===== src/rtl/cp0_pkg.sv =====
// Shared CP0 definitions: register numbers, SR/Cause field positions,
// exception codes and the exception handler address.
package cp0_pkg;

    localparam logic [4:0] CP0_SR    = 5'd12;
    localparam logic [4:0] CP0_CAUSE = 5'd13;
    localparam logic [4:0] CP0_EPC   = 5'd14;
    localparam logic [4:0] CP0_PRID  = 5'd15;

    localparam int unsigned SR_IE          = 0;
    localparam int unsigned SR_EXL         = 1;
    localparam int unsigned SR_IM_LO       = 10;
    localparam int unsigned CAUSE_EXC_LO   = 2;
    localparam int unsigned CAUSE_IP_LO    = 10;
    localparam int unsigned CAUSE_BD       = 31;

    typedef enum logic [4:0] {
        EXC_INT  = 5'd0,
        EXC_ADEL = 5'd4,
        EXC_ADES = 5'd5,
        EXC_RI   = 5'd10,
        EXC_OV   = 5'd12
    } exc_code_t;

    localparam logic [31:0] HANDLER_ADDR = 32'h0000_4180;

endpackage


===== src/rtl/cp0_exc_ctrl.sv =====
// M-stage coprocessor-0: SR/Cause/EPC/PRId, interrupt and exception
// detection, and the combinational flush/redirect request.
module cp0_exc_ctrl
    import cp0_pkg::*;
#(
    parameter logic [31:0] PRID     = 32'h2020_0000,
    parameter int unsigned HW_INT_W = 6
) (
    input  logic                clk,
    input  logic                reset,
    input  logic [31:0]         pc_m,
    input  logic [4:0]          exc_code_m,
    input  logic                bd_m,
    input  logic [HW_INT_W-1:0] hw_int,
    input  logic                we,
    input  logic [4:0]          addr,
    input  logic [31:0]         din,
    input  logic                eret_m,
    output logic [31:0]         dout,
    output logic [31:0]         epc,
    output logic                req
);

    logic [HW_INT_W-1:0] im;
    logic                exl;
    logic                ie;
    logic                bd;
    logic [HW_INT_W-1:0] ip;
    logic [4:0]          exc_code;
    logic [31:2]         epc_hi;

    logic        int_pend;
    logic        exc_pend;
    logic [31:2] epc_next;
    logic [31:0] sr_rd;
    logic [31:0] cause_rd;
    logic        unused_pc_bits;

    assign int_pend = (|(hw_int & im)) & ie & ~exl;
    assign exc_pend = (exc_code_m != 5'd0) & ~exl;
    assign req      = int_pend | exc_pend;

    // Word-aligned EPC: (pc - 4)[31:2] equals pc[31:2] - 1 modulo 2^30.
    assign epc_next       = bd_m ? (pc_m[31:2] - 30'd1) : pc_m[31:2];
    assign unused_pc_bits = ^pc_m[1:0];
    assign epc            = {epc_hi, 2'b00};

    always_ff @(posedge clk) begin
        if (reset) begin
            im       <= '0;
            exl      <= 1'b0;
            ie       <= 1'b0;
            bd       <= 1'b0;
            ip       <= '0;
            exc_code <= '0;
            epc_hi   <= '0;
        end else begin
            ip <= hw_int;
            if (req) begin
                exl      <= 1'b1;
                bd       <= bd_m;
                exc_code <= int_pend ? EXC_INT : exc_code_m;
                epc_hi   <= epc_next;
            end else if (we) begin
                case (addr)
                    CP0_SR: begin
                        im  <= din[SR_IM_LO +: HW_INT_W];
                        exl <= din[SR_EXL];
                        ie  <= din[SR_IE];
                    end
                    CP0_EPC: epc_hi <= din[31:2];
                    default: ;
                endcase
            end else if (eret_m) begin
                exl <= 1'b0;
            end
        end
    end

    always_comb begin
        sr_rd                          = '0;
        sr_rd[SR_IM_LO +: HW_INT_W]    = im;
        sr_rd[SR_EXL]                  = exl;
        sr_rd[SR_IE]                   = ie;
        cause_rd                       = '0;
        cause_rd[CAUSE_BD]             = bd;
        cause_rd[CAUSE_IP_LO +: HW_INT_W] = ip;
        cause_rd[CAUSE_EXC_LO +: 5]    = exc_code;
    end

    always_comb begin
        dout = '0;
        case (addr)
            CP0_SR:    dout = sr_rd;
            CP0_CAUSE: dout = cause_rd;
            CP0_EPC:   dout = epc;
            CP0_PRID:  dout = PRID;
            default:   dout = '0;
        endcase
    end

endmodule


===== config.mk =====
export PLATFORM = ihp-sg13g2
export DESIGN_NAME = cp0_exc_ctrl
export DESIGN_NICKNAME = d
export VERILOG_FILES = /design/src/rtl/cp0_pkg.sv /design/src/rtl/cp0_exc_ctrl.sv
export SDC_FILE = /design/constraint.sdc
export NUM_CORES = 1
export LEC_CHECK = 0
export BUFFER_PORTS_ARGS = -buffer_cell sg13g2_buf_2
export CORE_MARGIN = 20
export CORE_UTILIZATION = 54
export CTS_CLUSTER_DIAMETER = 200
export CTS_CLUSTER_SIZE = 7
export DETAILED_ROUTE_END_ITERATION = 6
export PLACE_DENSITY = 0.88
export SETUP_SLACK_MARGIN = 0.4
export SYNTH_ARGS = -nofsm -noshare
export SYNTH_HDL_FRONTEND = slang
export SYNTH_SLANG_ARGS = --single-unit

===== constraint.sdc =====
create_clock -name clk -period 2.5 [get_ports clk]
set_input_delay 0.625 -clock clk [delete_from_list [all_inputs] [get_ports clk]]
set_output_delay 0.625 -clock clk [all_outputs]
set_load 0.05 [all_outputs]

### Word level (Yosys, flattened, before mapping)

Cells that the tools add are included.

| storage, ports and cells | value |
|---|---|
| register bits | 50 |
| bits of input ports | 85 |
| output and inout port bits | 65 |

| cells by class | value |
|---|---|
| add/subtract/negate cells | 1 |
| equal/unequal tests | 5 |
| mux-type cells | 10 |
| bitwise logic cells | 7 |
| reductions and logical operators | 8 |

Operator list:

| operator | count |
|---|---|
| $pmux 32 s4 | 1 |
| $mux 30 | 4 |
| $sub 30x1->30 const B | 1 |
| $eq 5x4->1 const B | 4 |
| $and 6x6->6 | 1 |
| $reduce_or 6->1 | 1 |
| $mux 5 | 1 |
| $reduce_bool 5->1 | 1 |
| $mux 1 | 4 |
| $reduce_and 2->1 | 2 |
| $reduce_bool 2->1 | 2 |
| $and 1x1->1 | 3 |
| $ne 3x1->1 const B | 1 |
| $reduce_and 3->1 | 1 |
| $reduce_bool 3->1 | 1 |
| $not 1->1 | 2 |
| $or 1x1->1 | 1 |

### Depth between registers and ports, before layout

Gate-level depths: netlist of run 1.

| logic depth | value |
|---|---|
| depth in word-level cells | 7 |
| gate-level depth with buffers | 8 |
| depth with buffers taken out | 6 |

### Worst setup path before layout of run 1

No wires, ideal clock.

| timing | value |
|---|---|
| kind | input port to output port |
| start | in addr[0] |
| end | out dout[2] |
| arrival | 1.591 ns |
| path slack | 0.284 ns |
| stages | 5 |
| buffers on the path | 2 |
| cell sequence | buf_1 > buf_1 > nor2b_1 > a22oi_1 > nor2_1 |

| on the way | value |
|---|---|
| cells in the longest elaborated chain, start to end | 2 |
| elaborated cells between the ends (all ways) | 5 |
| classes of those cells | eq/ne: 4; mux: 1 |

Ends and longest elaborated chain:

| item | RTL line | RTL |
|---|---|---|
| start: declaration | cp0_exc_ctrl.sv:16 | `input logic [4:0] addr,` |
| $eq 5x4->1 | cp0_exc_ctrl.sv:93 | `case (addr)` |
| $pmux 32 s4 * | cp0_exc_ctrl.sv:93 |  |
| end: declaration | cp0_exc_ctrl.sv:19 | `output logic [31:0] dout,` |

Mark *: on every way between the ends. The rest lies on a longest branch, timed or not.

### Final worst setup path of run 1

| timing | value |
|---|---|
| start | in addr[4] |
| end | out dout[14] |

Same word-level chain as after synthesis.

==> impl_results.md, run 1 <==
- Lkg Pwr: 0.214 uW
- Clk slew on worst S/H paths: about 0.050 ns
- R2R Path End: im[4]
- DRC viols: 0
- Pin slew with the least headroom to its limit: 0.449 ns
- Placer congestion estimate: between 0.5 and 0.6
- Internal power: about 1400 uW
- Critical Path RT: ~1.9 ns
- N_taps: 0
- Area grow syn2layout: 31.9%
- CTS Buf Count: 9
- Avg Vias per Cell: 5.82
- R2r startpoint: im[2]
- Initial antenna violation count: 0
- Sequential share of the synthesized area: 0.400
- # hold bufs at CTS: 0
- Clock Skew: 0.00574 ns
- # diodes: 0
- WL/cell: between 20 and 30 um
- RSZ-0062 raised after global routing: true
- Synthesis-stage register bit count: 50
- Detail Route Antenna Nets: 0
- Largest net degree at the start of global routing: 9
- DRT iter0 DRCs: 277
- Max frequency: slightly below 500 MHz
- CP Max Fanout: 8
- DRT Pass-1 Iters: 4
- WS Path Type: in2out
- Clock Sink Count: 50
- # port buffers: 145
- CP startpoint kind: input port
- Clk pwr share: 0.178
- Most used DFF post-synth: dfrbpq_1
- Reg2Reg Setup Slack: 1.02 ns
- Reg power frac: 0.630
- CTS Root Cell: buf_4
- Non-Filler Instances: about 630
- Outcome: completed
- Remaining Overflow, GRT: 0
- # setup viols final: 0
- H-tree depth: 3
- CTS Buffer Depth: 2
- Setup crit end kind: primary output
- Mapped cell area: between 6000 and 7000 um^2
- Switching share of power: 0.238
- Syn avg cell area: 14.9 um^2
- HP Start: bd
- Total core area: between 10000 and 15000 um^2
- CTS tree: built
- Hold WS: ~0.31 ns
- Most frequent cells in the layout: buf_2 (148), dfrbpq_1 (50), tiehi (50)
- Die Width: 147 um
- Synth Instances: approximately 410
- Max-fanout violation count: 0
- WHS Endpoint: bd
- Die height: 147 um
- Commonest non-fill, non-tap cell in the layout: buf_2
- Arr. time, crit path: ~1.5 ns
- Share of cells above drive strength 1: 0.284
- Site row count: 27
- Synth top area share: 0.400
- Buf/Inv on CP: 5
- Clk Latency, worst-skew pair: between 0.2 and 0.25 ns
- Nets: around 710
- Routed Wire Length: 16800 um
- Final TNS setup: 0 ns
- Vias in the first global route: roughly 3500
- Critical path's top delay family: buffers and inverters
- Area post-placement: roughly 7800 um^2
- Final period util: 0.828
- Initial Util: 0.566
- Min Clock Period, post-route: between 2 and 2.5 ns
- Hold Path Class: reg2reg
- Count of final hold-check violations: 0
- Yosys warnings: 1
- Fin. max-slew vios: 0
- Slew margin rel.: 0.821
- First-pass GRT wire length: around 25000 um
- Largest cells by area after synthesis: dfrbpq_1 (40%), mux2_1 (10%), nor2_1 (5.4%)
- Die Area: roughly 21000 um^2
- Worst r2r path cells: 7
- Power per cell area: ~230 nW/um^2
- Post-route cell area: 8090 um^2
- CP max-delay cell: buf_4
- Comb power frac: 0.192
- VDD IR-drop max: roughly 3.3 mV
- GRT Total Usage: 0.103
- Hold Path Stages: 2
- Worst-path cell chain: buf_2, nand3b_1, buf_1, buf_2, buf_4, nor2_1, buf_4
- Synth cell types: 32
- CP max stage delay: between 0.15 and 0.2 ns
- Top-Level Pins: 150
- Sw Pwr: about 440 uW
- MaxCap Viol Count: 0
- Via count: around 3700
- Placed cells: roughly 600
- Area leader, netlist: dfrbpq_1
- DP HPWL: 13900 um
## what timing repair did
item,CTS,global route
setup endpoints to repair,18,22
hold endpoints to repair,0,0
setup buffers,1,2
pin swaps,1,2
gates resized for setup,8,5
## worst max path at each step
stage / start / endpoint / slack (ns) / cells past startpoint
6_report: addr[4] / dout[14] / 0.43 / 7
4_1_cts: addr[4] / dout[27] / 0.38 / 7
3_3_place_gp: addr[4] / dout[7] / 0.33 / 6
2_1_floorplan: addr[0] / dout[2] / 0.41 / 5
5_1_grt: hw_int[5] / req / 0.37 / 7
3_5_place_dp: addr[4] / dout[16] / 0.30 / 6
## flip-flops by register name, summed over array words and instances (netlist names)
register	cells
epc_hi	30
im	6
ip	6
exc_code	5
bd	1
exl	1
ie	1
## power by group through the flow
| stage | Sequential [uW] | Clock [uW] | Combinational, uW |
|---|---|---|---|
| detailed placement | 1180 | 0 | 350 |
| global route | 1170 | 362 | 384 |
| CTS | 1170 | 337 | 353 |
| floorplan | 1250 | 0 | 154 |
| global placement | 1180 | 0 | 341 |
| finish | 1170 | 330 | 357 |
## area by class of cell
| class | instances | area [um^2] |
|---|---|---|
| clock buffer | 9 | 131 |
| clock inverter | 6 | 32.7 |
| fill | 529 | 2740 |
| inverter | 11 | 61.7 |
| multi-input combinational | 314 | 3350 |
| sequential | 50 | 2450 |
| tie | 52 | 377 |
| timing repair buffer | 185 | 1680 |
## per-stage QoR
step	setup WS, ns	utilization	power (uW)
after global routing	0.370	0.747	1920
after global placement	0.334	0.721	1520
after floorplan	0.409	-	1400
after detailed placement	0.296	0.721	1530
after CTS	0.379	0.740	1860
final	0.429	0.747	1860
## worst reg2reg max path, delay by kind of cell (launching register included)
| kind | cells | stage delay, ns |
|---|---|---|
| AOI/OAI and AO/OA | 3 | 0.57 |
| buffers and inverters | 2 | 0.37 |
| DFF | 1 | 0.20 |
| and+or+nand+nor | 2 | 0.22 |
## synthesized netlist by cell type, drive strengths merged (12+ instances only)
cell	number
buf	35
nor3	35
nor2	46
mux2	35
a21oi	32
dfrbpq	50
and2	23
nand2	17
o21ai	19
nor2b	14
nor4	12
a22oi	17
## cells by family (layout without fill, tap and decap cells)
family                    Yosys count  in the layout  share of synthesized area
and+or+nand+nor                   193            193                      0.288
AOI/OAI and AO/OA                  73             73                      0.117
DFF                                50             50                      0.400
buffers and inverters              46            211                     0.0577
muxes                              35             35                      0.104
xor gates and xnor gates           13             13                     0.0308
other                               2             52                    0.00237
## metal layers
layer / routed length, um / global-route usage / up-vias
Metal5: 57 / 0 / -
Metal1: - / - / 1864
Metal4: 716 / 0.00150 / 4
Metal2: 9140 / 0.281 / 1650
Metal3: 6910 / 0.146 / 132
(Power assumes the default switching activity.)
==> inputs of run 2 (changes only) <==
- CORE_UTILIZATION: 54 -> 46
- PLACE_DENSITY: 0.88 -> 0.79
- clock period: 2.5 -> 1.9 ns (I/O delays scaled with it)
==> impl_results.md, run 2 (synthesized netlist as in run 1, its figures left out) <==
- Outcome: completed
- Most frequent cells in the layout: buf_2 (122), buf_8 (54), dfrbpq_1 (50), tiehi (50), mux2_1 (35)
- Initial Util: 0.485 (-0.0808)
- Most frequent cell on the critical path: buf_8
- # setup viols final: 0 (unchanged)
- Clk slew on worst S/H paths: 0.05 ns (about the same)
- Detail Route Antenna Nets: 0 (unchanged)
- MaxCap Viol Count: 0 (unchanged)
- CP Depth: 8 (+1)
- GR Metal3 Demand/Resource: 0.144 (-0.00178)
- WL/cell: 28.2 um (+5.2%)
- # hold bufs at CTS: 0 (unchanged)
- Worst-path cell chain: buf_16, nand3b_1, buf_1, buf_8, buf_8, buf_16, nor2_2, buf_8
- Final TNS setup: 0 ns (unchanged)
- HP Start: im[2]
- Area grow syn2layout: 57.5%
- DP HPWL: 13800 um (-0.66%)
- Via count: 3856 (+5.6%)
- First-pass GRT wire length: 26300 um (+7.1%)
- DRT Pass-1 Iters: 4 (unchanged)
- Arr. time, crit path: 1.22 ns (-0.23 ns)
- Power per cell area: 264 nW/um^2 (+15%)
- Most Crowded Layer GR: Metal2
- CP max stage delay: 0.14 ns (-0.02 ns)
- Die Width: 155 um (+6.1%)
- Final Util: 0.764 (+0.0173)
- Die Area: 24200 um^2 (+13%)
- Avg Vias per Cell: 5.82 (about the same)
- R2r startpoint: im[5]
- Count of final hold-check violations: 0 (unchanged)
- Slew margin rel.: 0.908 (+0.0872)
- CP startpoint kind: input port
- Fin. max-slew vios: 0 (unchanged)
- Setup crit end kind: primary output
- Clock Skew: 0.00970 ns (+0.00396 ns)
- Max-fanout violation count: 0 (unchanged)
- Die height: 155 um (+6.1%)
- Non-Filler Instances: 663 (+5.7%)
- CP startpoint: addr[4]
- Top-Level Pins: 150 (unchanged)
- Nets: 744 (+5.1%)
- Routed Wire Length: 18700 um (+11%)
- Critical Path RT: 1.42 ns (-0.46 ns)
- CP max-delay cell: nand3b_1
- Largest regs: epc_hi (30), im (6), ip (6)
- Final period util: 0.894
- Metal4 usage: 0.00134 (-0.000164)
- Buf/Inv on CP: 6 (+1)
- CP Max Fanout: 8 (unchanged)
- H-tree depth: 3 (unchanged)
- Largest net degree at the start of global routing: 9 (unchanged)
- Reg2Reg Setup Slack: 0.34 ns (-0.68 ns)
- Clk Latency, worst-skew pair: 0.24 ns (about the same)
- Worst r2r path cells: 12 (+5)
- Pin slew with the least headroom to its limit: 0.231 ns (-0.219 ns)
- Largest reg by FF count: epc_hi
- Lkg Pwr: 0.281 uW (+31%)
- Design Power: 2550 uW (+37%)
- Min Clock Period, post-route: roughly 1.7 ns
- CTS tree: built
- Remaining Overflow, GRT: 0 (unchanged)
- Placed cells: 615 (+0.99%)
- CTS Buffer Depth: 2 (unchanged)
- Placer congestion estimate: 0.561 (-0.12%)
- Max frequency: 589 MHz
- Critical path's top delay family: buffers and inverters
- Site row count: 29 (+7.4%)
- Hold Path Stages: 2 (unchanged)
- DP Worst Slack: 0.00900 ns (-0.287 ns)
- Hold Path Class: reg2reg
- DRC viols: 0 (unchanged)
- # fillers: 535 (+1.1%)
- RSZ-0062 raised after global routing: true
- Final WS setup: 0.202 ns (-0.227 ns)
- Share of cells above drive strength 1: 0.383 (+0.0992)
- Total core area: 12600 um^2 (+17%)
- CTS Buf Count: 9 (unchanged)
- # port buffers: 145 (unchanged)
- N_taps: 0 (unchanged)
- Commonest non-fill, non-tap cell in the layout: buf_2
- CTS Root Cell: buf_4
- # diodes: 0 (unchanged)
- WS Path Type: in2out
- DRT iter0 DRCs: 239 (-14%)
- Grt Metal2 use: 0.257 (-0.0242)
- GRT Total Usage: 0.0971 (-0.00575)
- Initial antenna violation count: 0 (unchanged)
- Clock Sink Count: 50 (unchanged)
- VDD IR-drop max: 4.17 mV (+26%)
- Vias in the first global route: 3865 (+11%)
- Number of flip-flops in the largest register: 30 (unchanged)
[run 2: cell types whose count changed in the layout (fill, tap and decap cells not counted), sizes merged]
| cell | previous run | this run |
|---|---|---|
| buf | 194 | 230 |
[run 2: area by class of cell]
cell class	count	area, um^2	area share
Inverter	11	78.0	0.00808
Clock inverter	6	32.7	0.00338
Timing Repair Buffer	221	3060	0.318
Sequential cell	50	2450	0.254
Clock buffer	9	131	0.0135
Multi-Input combinational cell	314	3520	0.365
Tie cell	52	377	0.0391
[run 2: final timing paths]
| path | endpoint |
|---|---|
| worst min-delay path | im[2] |
| worst max-delay path | dout[10] |
| worst min register to register | im[2] |
| worst max register to register | im[0] |
[run 2: report_power, final]
group	internal (uW)	switching (uW)
logic	245	323
registers	1500	38.5
clock network	185	253
[run 2: layer usage]
metal	routed length (um)	vias up
Metal2	10300	1780
Metal5	12	-
Metal3	7530	134
Metal1	-	1937
Metal4	863	5
[run 2: what timing repair did]
action,4_1_cts,5_1_grt
pin swaps,17,23
hold endpoints to repair,0,0
cloned,0,0
resized for setup,110,62
setup buffers,22,11
setup endpoints to repair,49,70
[run 2: tightest hold or removal path: cells and delay by family, from the launching register on]
family / cells / cell delay, ns
flip-flops: 1 / 0.20
AND/OR/NAND/NOR: 1 / 0.05
AO/OA/AOI/OAI: 1 / 0.05
[run 2: through the flow]
stage               hold WS (ns)  cell area, um^2
global route               0.338             9650
finish                     0.327             9650
CTS                        0.317             9140
floorplan                  0.274             6700
global placement           0.285             7950
detailed placement         0.301             7950
